`src/rtl/bus_synchronizer_if.sv`:
```
// Bus bundle between an asynchronous source and the bus_synchronizer receiver.
// The source drives tx_data/EN; the receiver returns rx_data/rx_valid in the
// destination clock domain.
interface bus_synchronizer_if #(
    parameter int BUS_WIDTH = 8
);
    logic [BUS_WIDTH-1:0] tx_data;
    logic                 EN;
    logic [BUS_WIDTH-1:0] rx_data;
    logic                 rx_valid;

    // Source side: drives the quasi-static bus and its qualifying level.
    modport master (
        output tx_data,
        output EN,
        input  rx_data,
        input  rx_valid
    );

    // Receiver side: samples the bus on a synchronized EN rising edge.
    modport slave (
        input  tx_data,
        input  EN,
        output rx_data,
        output rx_valid
    );
endinterface

```
`src/rtl/bus_synchronizer.sv`:
```
// Enable-based multi-bit CDC receiver. EN passes through a flop chain; its
// rising edge in the destination domain loads the quasi-static tx_data into
// rx_data and raises rx_valid for one cycle. tx_data itself never goes through
// synchronizer flops: the source keeps it stable until the load has happened.
module bus_synchronizer #(
    parameter int BUS_WIDTH   = 8,
    parameter int SYNC_STAGES = 2
) (
    input  logic              clk,
    input  logic              rst_n,
    bus_synchronizer_if.slave bus
);

    // Configuration guards: reject unsupported sizes at elaboration.
    generate
        if (SYNC_STAGES < 2 || SYNC_STAGES > 4) begin : g_bad_sync_stages
            $error("bus_synchronizer: SYNC_STAGES must be in 2..4");
        end
        if (BUS_WIDTH < 1 || BUS_WIDTH > 256) begin : g_bad_bus_width
            $error("bus_synchronizer: BUS_WIDTH must be in 1..256");
        end
    endgenerate

    // sync_q[0] is the first (metastability-catching) stage; the top bit is en_sync.
    logic [SYNC_STAGES-1:0] sync_q;
    logic [SYNC_STAGES-1:0] sync_d;
    logic                   en_sync;
    logic                   en_prev_q;
    logic                   load;

    logic [BUS_WIDTH-1:0]   rx_data_q;
    logic [BUS_WIDTH-1:0]   rx_data_d;
    logic                   rx_valid_q;
    logic                   rx_valid_d;

    // Shift EN into the chain; every later stage copies its predecessor.
    always_comb begin
        sync_d = {sync_q[SYNC_STAGES-2:0], bus.EN};
    end

    // Synchronizer chain register, cleared so a high EN at reset release reads as a rise.
    always_ff @(posedge clk or negedge rst_n) begin
        if (!rst_n) begin
            sync_q <= '0;
        end else begin
            sync_q <= sync_d;
        end
    end

    assign en_sync = sync_q[SYNC_STAGES-1];

    // Edge-detect history: previous cycle's synchronized enable.
    always_ff @(posedge clk or negedge rst_n) begin
        if (!rst_n) begin
            en_prev_q <= 1'b0;
        end else begin
            en_prev_q <= en_sync;
        end
    end

    // A load happens only on the cycle the synchronized enable first reads high.
    assign load = en_sync & ~en_prev_q;

    // Next-state for the capture register: hold data, pulse valid only on load.
    always_comb begin
        rx_data_d  = rx_data_q;
        rx_valid_d = 1'b0;
        if (load) begin
            rx_data_d  = bus.tx_data;
            rx_valid_d = 1'b1;
        end
    end

    // Capture register: outputs come only from these flops.
    always_ff @(posedge clk or negedge rst_n) begin
        if (!rst_n) begin
            rx_data_q  <= '0;
            rx_valid_q <= 1'b0;
        end else begin
            rx_data_q  <= rx_data_d;
            rx_valid_q <= rx_valid_d;
        end
    end

    assign bus.rx_data  = rx_data_q;
    assign bus.rx_valid = rx_valid_q;

endmodule

```
`src/flat_wrapper.sv`:
```
// flat-port wrapper written by rule: the top's interface ports become plain ports
module bus_synchronizer_flat 
#(
    parameter int BUS_WIDTH   = 8,
    parameter int SYNC_STAGES = 2
)
  (clk, rst_n, bus_tx_data, bus_EN, bus_rx_data, bus_rx_valid);
  bus_synchronizer_if #(.BUS_WIDTH(BUS_WIDTH)) bus_i ();
  input  logic clk;
  input  logic rst_n;
  input wire logic [$bits(bus_i.tx_data)-1:0] bus_tx_data;
  input wire logic [$bits(bus_i.EN)-1:0] bus_EN;
  output wire logic [$bits(bus_i.rx_data)-1:0] bus_rx_data;
  output wire logic [$bits(bus_i.rx_valid)-1:0] bus_rx_valid;
  assign bus_i.tx_data = bus_tx_data;
  assign bus_i.EN = bus_EN;
  assign bus_rx_data = bus_i.rx_data;
  assign bus_rx_valid = bus_i.rx_valid;
  bus_synchronizer #(.BUS_WIDTH(BUS_WIDTH), .SYNC_STAGES(SYNC_STAGES)) u_core (.clk(clk), .rst_n(rst_n), .bus(bus_i));
endmodule
```
`config.mk`:
```
export PLATFORM = ihp-sg13g2
export DESIGN_NAME = bus_synchronizer_flat
export DESIGN_NICKNAME = d
export VERILOG_FILES = /design/src/rtl/bus_synchronizer_if.sv /design/src/rtl/bus_synchronizer.sv /design/src/flat_wrapper.sv
export SDC_FILE = /design/constraint.sdc
export NUM_CORES = 1
export LEC_CHECK = 0
export BUFFER_PORTS_ARGS = -buffer_cell sg13g2_buf_2
export CAP_MARGIN = 20
export CORE_AREA = 18 18 81 84
export DETAILED_ROUTE_END_ITERATION = 10
export DIE_AREA = 0 0 99 102
export GPL_ROUTABILITY_DRIVEN = 0
export PLACE_DENSITY = 0.4
export SLEW_MARGIN = 30
export SYNTH_ARGS = -nofsm -noshare
export SYNTH_HDL_FRONTEND = slang
export SYNTH_SLANG_ARGS = --single-unit
```
`constraint.sdc`:
```
create_clock -name clk -period 1.1 [get_ports clk]
set_clock_uncertainty 0.15 [all_clocks]
set_input_delay 0.22 -clock clk [delete_from_list [all_inputs] [get_ports clk]]
set_output_delay 0.22 -clock clk [all_outputs]
set_load 0.1 [all_outputs]
```
---- Word level (Yosys, flattened, before mapping) ----
Cells that the tools add are included.
cells by class
  mux-type cells .......................... 1
  reductions and logical operators ........ 0
  shift operators ......................... 0
  add/sub/neg operators ................... 0
  $mul .................................... 0
  magnitude comparators ................... 0
  div/mod/pow operators ................... 0
  equal/unequal tests ..................... 0
  bitwise gates (word level) .............. 2
operator list
  operator          count
  1-bit AND         1
  1-bit 2-to-1 mux  1
  1-bit NOT         1
storage, ports and cells
  RAM bits ................................ 0
  input bits .............................. 11
  bits in read-only memories .............. 0
  memories kept ........................... 0
  latch bits .............................. 0
  flip-flop bits (word level) ............. 12
  output and inout bits ................... 9

---- Longest topological paths before layout ----
Gate-level depths: netlist (run 1).
  word-level depth ........................ 3
  gate-level depth with buffers ........... 3

---- Worst setup path before layout (run 1) ----
OpenSTA, ideal clock, no wires.
  path kind ............................... reg-to-reg
  start ................................... register, netlist name u_core.bus.rx_data[0]
  end ..................................... register u_core.rx_data_q[0] (netlist: u_core.bus.rx_data[0])
  data required time ...................... 0.830 ns
  cell stages (with the launch flop) ...... 2
  arrival ................................. 0.619 ns
  slack ................................... 0.211 ns
  cell sequence ........................... dfrbpq_1 -> mux2_1
RTL lines
  element               RTL line                RTL
  to (signal assigned)  bus_synchronizer.sv:80  rx_data_q <= rx_data_d;
  to (decl)             bus_synchronizer.sv:31  logic [BUS_WIDTH-1:0] rx_data_q;

---- Final worst setup path (run 1) ----
  start ................................... register u_core.rx_data_q[2] (netlist: u_core.bus.rx_data[2])
  end ..................................... output bus_rx_data[2]
RTL lines
  element    RTL line            RTL
  to (decl)  flat_wrapper.sv:13  output wire logic [$bits(bus_i.rx_data)-1:0] bus_rx_data;
No word-level cell between the ends.

==> qor.yml, run 1 <==
logic_synthesis:
  synth_area_leaders: "dfrbpq_1 76%, mux2_1 19%, buf_8 3.1%, nor2b_2 1.7%"
  netlist.area_leader.share_pct: 76.42
  syn_area_um2: 769.3
  synth_cells: 22
  ys_types: 4
  synthFlopType: "dfrbpq_1"
  synth.net_count: 33
  synthTopCellsByCount: "12 x dfrbpq_1, 8 x mux2_1, 1 x buf_8, 1 x nor2b_2"
  synth.largest_area_cell: "dfrbpq_1"
  yosysMostFrequentCell: "dfrbpq_1"
  yosysWarnings: 1
  seq_area_frac_synth_pct: 76.42
  synth_seq_cells: 12
  syn_avg_cell_area_um2: 34.97
global_routing:
  grtUsageTotal_pct: 2.169
  grt_max_degree: 8
  metal4_usage_pct: 0
  antenna_found_initial: 0
  metal2_usage_pct: 4.560
  metal3_usage_pct: 4.125
  top_usage_layer: "Metal2"
  grt-ovfl-total: 0
  grt_pass1_wl_um: 2080
  grt_pass1_vias: 299
finish:
  final_core_util_pct: 24.43
  fillers: 279
  drive_above_1_share_pct: 54.35
  antenna_cells: 0
  fin_cells: 46
  synthToLayoutAreaGrowth_pct: 27.36
  final_nets: 59
  stdcell_area_um2: 979.8
sta:
  setup_viol: 0
  totalNegativeSetupSlack_ns: 0
  fin_hold_ws_ns: 0.05045
  period_share_pct: 86.67
  hold_viol_final: 0
  worst_slack_ns: 0.1466
  worst_pin_slew_ns: 0.2175
  drv_slew: 0
  drv_fanout: 0
  rsz0062_at_grt: "false"
  max_freq_mhz: 1049
  finalWorstPathRequiredPeriod_ns: 0.9534
  max_slew_margin_pct: 91.33
min_path:
  hp-class: "reg -> reg"
  min_to: "u_core.sync_q[1]"
  min-delay-start: "u_core.sync_q[0]"
  min_path_cells: 0
status:
  outcome: "completed"
placement:
  dp_slack_ns: 0.1700
  dpl.cell_count: 42
  post_dp_cell_area_um2: 936.2
  dp_hpwl_um: 1115
  io_buffers: 19
floorplanning:
  nWellTaps: 0
  initial_core_util_pct: 19.19
  core_um2: 4010
  dieArea_um2: 10100
  rows: 17
  fp.dieH_um: 102
  die_w_um: 99
  pin_count: 20
clock_tree:
  htreeDepth: 1
  post_cts.repair.setup_buffers: 0
  hold_buffers: 1
  cts-root-buf: "buf_2"
  clk_latency_ns: 0.16
  cts_tree: "built"
  clkTransAtPathRegs_ns: 0.06
  ctsResizeCount: 0
  cts_buffer_depth: 2
  clkSinkCount: 12
  cts_buffers: 3
critical_path:
  crit_chain: "buf_2"
  reg2reg_to: "u_core.bus.rx_data[3]"
  cp.required_ns: 0.73
  end_kind: "primary output"
  path_depth: 1
  cp_slowest_cell: "buf_2"
  cp_slowest_stage_delay_ns: 0.22
  path_buf_inv: 1
  rrSetupSlack_ns: 0.18
  cp.arrival_ns: 0.58
  worstReg2RegStart: "u_core.sync_q[1]"
  worstSetupPathType: "reg -> out"
  crit_path_start_kind: "flop"
  crit_family: "buffers and inverters"
  r2r_cells: 3
  cp_max_fo: 2
flow_run:
  drv_cap: 0
pwr:
  p_leak_nw: 193.8
  finalPower_mw: 1.018
  ir_worst_vdd_v: 0.002481
  pwr_density_cell_nw_per_um2: 1039
route:
  drt-metal2-wl_um: 649
  wl_metal4_um: 0
  avgRoutedWirePerCell_um: 28.41
  postRouteAntennaNets: 0
  wirelength_um: 1307
  vias: 229
  initialDrtViolationCount: 0
  metal3_length_um: 658
  firstDrtPassIters: 1
  avgViaCountPerCell: 4.978
  drc: 0
-- registers in the layout, summed over array words and instances, names as in the netlist --
name	cells
u_core.bus.rx_data	8
u_core.en_prev_q	1
u_core.bus.rx_valid	1
u_core.sync_q	2
-- report_power, final --
group | switching, mW | total (mW) | internal (mW)
combinational | 0.177 | 0.237 | 0.0599
sequential | 0.0141 | 0.649 | 0.635
clock | 0.0779 | 0.132 | 0.0544
-- worst max-delay path by stage --
stage | from | endpoint
6_report | u_core.bus.rx_data[2] | bus_rx_data[2]
5_1_grt | u_core.bus.rx_data[2] | bus_rx_data[2]
4_1_cts | u_core.bus.rx_data[2] | bus_rx_data[2]
3_5_place_dp | u_core.sync_q[1] | u_core.bus.rx_data[1]
3_3_place_gp | u_core.sync_q[1] | u_core.bus.rx_data[3]
2_1_floorplan | u_core.bus.rx_data[0] | u_core.bus.rx_data[0]
-- final cells by class --
cell class	count	area [um2]	share of cell area [%]
Sequential cell	12	587.9	60.00
Timing Repair Buffer	22	206.8	21.11
Multi-Input combinational cell	9	157.9	16.11
Clock buffer	3	27.22	2.778
-- placed cells by master, fill, tap and decap left out --
master | netlist | layout
buf_2 | 0 | 24
dfrbpq_1 | 12 | 12
mux2_1 | 8 | 8
nor2b_2 | 1 | 1
dlygate4sd3_1 | 0 | 1
-- logic make-up (layout without fill, tap and decap cells) --
kind of cell	Yosys count	after routing	synth area share, %
buffers and inverters	1	25	3.066
DFF	12	12	76.42
muxes	8	8	18.87
and+or+nand+nor	1	1	1.651
-- metal layers --
layer	up-vias	share of wire [%]
Metal4	0	0
Metal2	96	50
Metal3	0	50
Metal5	-	0
Metal1	133	-
No activity file was read; power rests on OpenSTA's default activity.
==> run 2, diff against run 1 <==
--- a/config.mk
+++ b/config.mk
@@ -6,11 +6,12 @@
 export NUM_CORES = 1
 export LEC_CHECK = 0
 export BUFFER_PORTS_ARGS = -buffer_cell sg13g2_buf_2
-export CAP_MARGIN = 20
+export CAP_MARGIN = 15
 export CORE_AREA = 18 18 81 84
 export DETAILED_ROUTE_END_ITERATION = 10
 export DIE_AREA = 0 0 99 102
 export GPL_ROUTABILITY_DRIVEN = 0
+export GPL_TIMING_DRIVEN = 0
 export PLACE_DENSITY = 0.4
 export SLEW_MARGIN = 30
 export SYNTH_ARGS = -nofsm -noshare
==> qor.yml, run 2 (synthesis gave the netlist of run 1 again) <==
pwr:
  p_leak_nw: 190.2
  seq_power_share_pct: 62.6
  clkPwrFrac_pct: 13.9
  p_switching_mw: 0.2822
  pwr_density_cell_nw_per_um2: 1025
  p_int_mw: 0.7512
  p_comb_share_pct: 23.4
  swShare_pct: 27.30
  ir_worst_vdd_v: 0.004154
finish:
  synthToLayoutAreaGrowth_pct: 31.13
  final_nets: 61
  stdcell_area_um2: 1009
  final_cell_mix: "23 x buf_2, 12 x dfrbpq_1, 8 x mux2_1"
  final_common_cell: "buf_2"
  drive_above_1_share_pct: 52.08
  antenna_cells: 0
  largest_register_ff_count: 8
  fillers: 287
status:
  outcome: "completed"
global_routing:
  grt-ovfl-total: 0
  grtUsageTotal_pct: 2.034
  antenna_found_initial: 0
  grt_pass1_vias: 278
  grt_pass1_wl_um: 1951
  grt_max_degree: 9
route:
  drc: 0
  firstDrtPassIters: 1
  vias: 241
  postRouteAntennaNets: 0
  avgRoutedWirePerCell_um: 28.38
  wirelength_um: 1362
  avgViaCountPerCell: 5.021
  initialDrtViolationCount: 0
floorplanning:
  fp.dieH_um: 102
  die_w_um: 99
  nWellTaps: 0
  core_um2: 4010
  initial_core_util_pct: 19.19
  dieArea_um2: 10100
  pin_count: 20
  rows: 17
clock_tree:
  cts_buffer_depth: 2
  clkTransAtPathRegs_ns: 0.07
  clkSinkCount: 12
  cts_buffers: 3
  post_cts.repair.setup_buffers: 0
  clk_latency_ns: 0.17
  cts-root-buf: "buf_2"
  htreeDepth: 1
  cts_tree: "built"
sta:
  rsz0062_at_grt: "false"
  hold_viol_final: 0
  drv_fanout: 0
  max_slew_margin_pct: 90.23
  max_freq_mhz: 1037
  worst_pin_slew_ns: 0.2450
  totalNegativeSetupSlack_ns: 0
  drv_slew: 0
  finalWorstPathRequiredPeriod_ns: 0.9646
  setup_viol: 0
  period_share_pct: 87.69
critical_path:
  worstReg2RegStart: "u_core.sync_q[1]"
  worstSetupPathType: "reg -> out"
  end_kind: "primary output"
  rrSetupSlack_ns: 0.14
  cp.required_ns: 0.73
  r2r_cells: 4
  crit_path_start_kind: "flop"
  crit_family: "buffers and inverters"
  cp_slowest_cell: "buf_2"
  cp_slowest_stage_delay_ns: 0.22
  path_buf_inv: 1
  reg2reg_to: "u_core.bus.rx_data[0]"
  cp.arrival_ns: 0.59
  crit_chain: "buf_2"
  cp_max_fo: 2
placement:
  post_dp_cell_area_um2: 963.4
  dp_hpwl_um: 1073
  io_buffers: 19
min_path:
  min-delay-start: "u_core.sync_q[0]"
  min_to: "u_core.sync_q[1]"
  min_path_cells: 0
  hp-class: "reg -> reg"
flow_run:
  drv_cap: 0
run 2: repair_timing:
| item | in CTS | in global routing |
|---|---|---|
| resized for setup | 0 | 1 |
| endpoints found under the setup margin | 0 | 7 |
| hold endpoints to repair | 1 | 0 |
| hold buffers | 1 | 0 |
run 2: how the worst max path moves through the flow:
stage	end	from	cells past startpoint
2_1_floorplan	u_core.bus.rx_data[0]	u_core.bus.rx_data[0]	1
3_3_place_gp	u_core.bus.rx_data[0]	u_core.sync_q[1]	3
3_5_place_dp	u_core.bus.rx_data[0]	u_core.sync_q[1]	4
4_1_cts	u_core.bus.rx_data[1]	u_core.sync_q[1]	4
5_1_grt	u_core.bus.rx_data[2]	u_core.sync_q[1]	4
6_report	bus_rx_data[2]	u_core.bus.rx_data[2]	1
run 2: worst reg2reg max path, stage by stage (launching register included):
cell      delay, ns
dfrbpq_1       0.19
nor2b_2        0.11
buf_8          0.08
buf_2          0.14
mux2_1         0.18
run 2: area by class of cell:
| cell class | instances | area (um2) | area share, % |
|---|---|---|---|
| multi-input cells | 9 | 157.9 | 15.65 |
| flip-flops and latches | 12 | 587.9 | 58.27 |
| repair buffers | 23 | 212.3 | 21.04 |
| clock buffers | 3 | 27.22 | 2.698 |
| plain buffers | 1 | 23.59 | 2.338 |
run 2: per-layer routing:
| layer | up-vias | track usage [%] | wire, um |
|---|---|---|---|
| Metal5 | - | 0 | 0 |
| Metal4 | 0 | 0 | 0 |
| Metal3 | 0 | 3.530 | 651 |
| Metal2 | 103 | 4.701 | 710 |
| Metal1 | 138 | - | - |
run 2: per-stage QoR:
stage	power [mW]	hold WS [ns]	setup WS, ns	util [%]	instances
2_1_floorplan	0.8405	0.03358	0.2106	-	22
3_3_place_gp	0.8974	0.03381	0.3034	23.48	41
3_5_place_dp	0.9010	0.03422	0.03798	24.03	44
4_1_cts	1.041	0.04594	0.02382	25.11	48
5_1_grt	1.063	0.05218	0.07841	25.16	48
6_report	1.034	0.05196	0.1354	25.16	48
run 2: power groups by stage:
| stage | sequential (mW) | combinational (mW) | clock (mW) |
|---|---|---|---|
| floorplan | 0.807 | 0.0336 | 0 |
| global placement | 0.657 | 0.240 | 0 |
| detailed placement | 0.657 | 0.244 | 0 |
| CTS | 0.648 | 0.245 | 0.149 |
| global route | 0.649 | 0.251 | 0.163 |
| finish | 0.647 | 0.242 | 0.144 |
==> run 3, diff against run 2 <==
--- a/config.mk
+++ b/config.mk
@@ -7,9 +7,9 @@
 export LEC_CHECK = 0
 export BUFFER_PORTS_ARGS = -buffer_cell sg13g2_buf_2
 export CAP_MARGIN = 15
-export CORE_AREA = 18 18 81 84
+export CORE_AREA = 17 17 80 83
 export DETAILED_ROUTE_END_ITERATION = 10
-export DIE_AREA = 0 0 99 102
+export DIE_AREA = 0 0 97 100
 export GPL_ROUTABILITY_DRIVEN = 0
 export GPL_TIMING_DRIVEN = 0
 export PLACE_DENSITY = 0.4
==> constraint.sdc (replaced) <==
create_clock -name clk -period 1.1 [get_ports clk]
set_clock_uncertainty 0.15 [all_clocks]
set_input_delay 0.055 -clock clk [delete_from_list [all_inputs] [get_ports clk]]
set_output_delay 0.055 -clock clk [all_outputs]
set_load 0.1 [all_outputs]
==> qor.yml, run 3 (synthesis gave the netlist of run 1 again) <==
global_routing:
  grt-ovfl-total: 0
  grt_pass1_vias: 344
  grt_max_degree: 9
  antenna_found_initial: 0
  grtUsageTotal_pct: 2.262
  grt_pass1_wl_um: 2167
route:
  wirelength_um: 1408
  drc: 0
  postRouteAntennaNets: 0
  initialDrtViolationCount: 3
  avgViaCountPerCell: 4.875
  firstDrtPassIters: 2
  avgRoutedWirePerCell_um: 25.14
  vias: 273
finish:
  fillers: 249
  largest_register_ff_count: 8
  antenna_cells: 0
  synthToLayoutAreaGrowth_pct: 48.11
  final_cell_mix: "23 x buf_2, 12 x dfrbpq_1, 9 x dlygate4sd3_1"
  drive_above_1_share_pct: 44.64
  final_common_cell: "buf_2"
  final_nets: 69
floorplanning:
  rows: 16
  nWellTaps: 0
  initial_core_util_pct: 20.38
  fp.dieH_um: 100
  die_w_um: 97
  core_um2: 3774
  pin_count: 20
  dieArea_um2: 9700
critical_path:
  rrSetupSlack_ns: 0.13
  crit_family: "buffers and inverters"
  cp_slowest_cell: "dfrbpq_1"
  reg2reg_to: "u_core.bus.rx_data[5]"
  cp.required_ns: 1.00
  worstReg2RegStart: "u_core.sync_q[1]"
  worstSetupPathType: "reg -> reg"
  end_kind: "flop"
  crit_path_end: "u_core.bus.rx_data[5]"
  cp_slowest_stage_delay_ns: 0.19
  path_buf_inv: 2
  r2r_cells: 4
  crit_start: "u_core.sync_q[1]"
  cp_max_fo: 8
  crit_path_start_kind: "flop"
  cp.arrival_ns: 0.87
  path_depth: 4
  crit_chain: "nor2b_2 -> buf_8 -> buf_2 -> mux2_1"
pwr:
  clkPwrFrac_pct: 13.4
  pwr_density_cell_nw_per_um2: 918.5
  p_leak_nw: 172.1
  seq_power_share_pct: 61.8
  p_int_mw: 0.7666
  p_comb_share_pct: 24.7
  p_switching_mw: 0.2798
  ir_worst_vdd_v: 0.002963
  swShare_pct: 26.73
  finalPower_mw: 1.047
sta:
  period_share_pct: 87.81
  finalWorstPathRequiredPeriod_ns: 0.9659
  drv_fanout: 0
  totalNegativeSetupSlack_ns: 0
  max_freq_mhz: 1035
  max_slew_margin_pct: 91.40
  worst_pin_slew_ns: 0.2157
  drv_slew: 0
  rsz0062_at_grt: "false"
  setup_viol: 0
  hold_viol_final: 0
placement:
  io_buffers: 19
  dp_hpwl_um: 1066
clock_tree:
  post_cts.repair.setup_buffers: 0
  cts_tree: "built"
  cts_buffers: 3
  clkTransAtPathRegs_ns: 0.07
  cts_buffer_depth: 2
  cts-root-buf: "buf_2"
  htreeDepth: 1
  clk_latency_ns: 0.17
  clkSinkCount: 12
status:
  outcome: "completed"
flow_run:
  drv_cap: 0
min_path:
  hp-class: "in -> async"
[run 3: stage by stage]
step	utilization [%]	area, um2	std cells	hold slack [ns]	worst slack (ns)
finish	30.19	1139	56	0.04149	0.1341
global route	30.19	1139	56	0.06034	0.07266
CTS	30.19	1139	56	0.04849	0.1099
detailed placement	25.53	963.4	44	-0.003596	0.01549
global placement	24.95	941.7	41	-0.002303	0.2997
floorplan	-	769.3	22	-0.06277	0.2106
[run 3: how the worst min path moves through the flow]
| stage | slack (ns) | endpoint | cells past startpoint | start |
|---|---|---|---|---|
| floorplan | -0.06 | u_core.sync_q[0] | 0 | bus_EN |
| global placement | -0.002 | u_core.sync_q[0] | 1 | bus_EN |
| detailed placement | -0.004 | u_core.sync_q[0] | 1 | bus_EN |
| CTS | 0.05 | u_core.en_prev_q | 2 | rst_n |
| global route | 0.06 | u_core.en_prev_q | 2 | rst_n |
| finish | 0.04 | u_core.en_prev_q | 2 | rst_n |
[run 3: area by class of cell]
cell class	instances	area (um2)	area share, %
multi-input cells	9	157.9	13.85
repair buffers	31	342.9	30.10
plain buffers	1	23.59	2.070
flip-flops and latches	12	587.9	51.59
clock buffers	3	27.22	2.389
[run 3: power groups by stage]
stage                     clock network (mW)  registers (mW)  logic (mW)
final                                  0.141           0.647       0.259
after global routing                   0.160           0.651       0.269
after CTS                              0.145           0.648       0.262
after detailed placement                   0           0.657       0.243
after global placement                     0           0.657       0.241
after floorplan                            0           0.807      0.0336
[run 3: repair_timing]
| action | CTS | global route |
|---|---|---|
| hold buffers | 9 | 0 |
| endpoints found under the hold margin | 9 | 0 |
| setup endpoints to repair | 2 | 0 |
| gates resized for setup | 1 | 0 |
[run 3: routing by layer]
| layer | wire length (um) | GRT usage (%) | part of all wire, % | vias to the layer above |
|---|---|---|---|---|
| Metal1 | - | - | - | 154 |
| Metal2 | 688 | 4.635 | 49 | 119 |
| Metal3 | 719 | 4.406 | 51 | 0 |
| Metal4 | 0 | 0 | 0 | 0 |
| Metal5 | 0 | 0 | 0 | - |
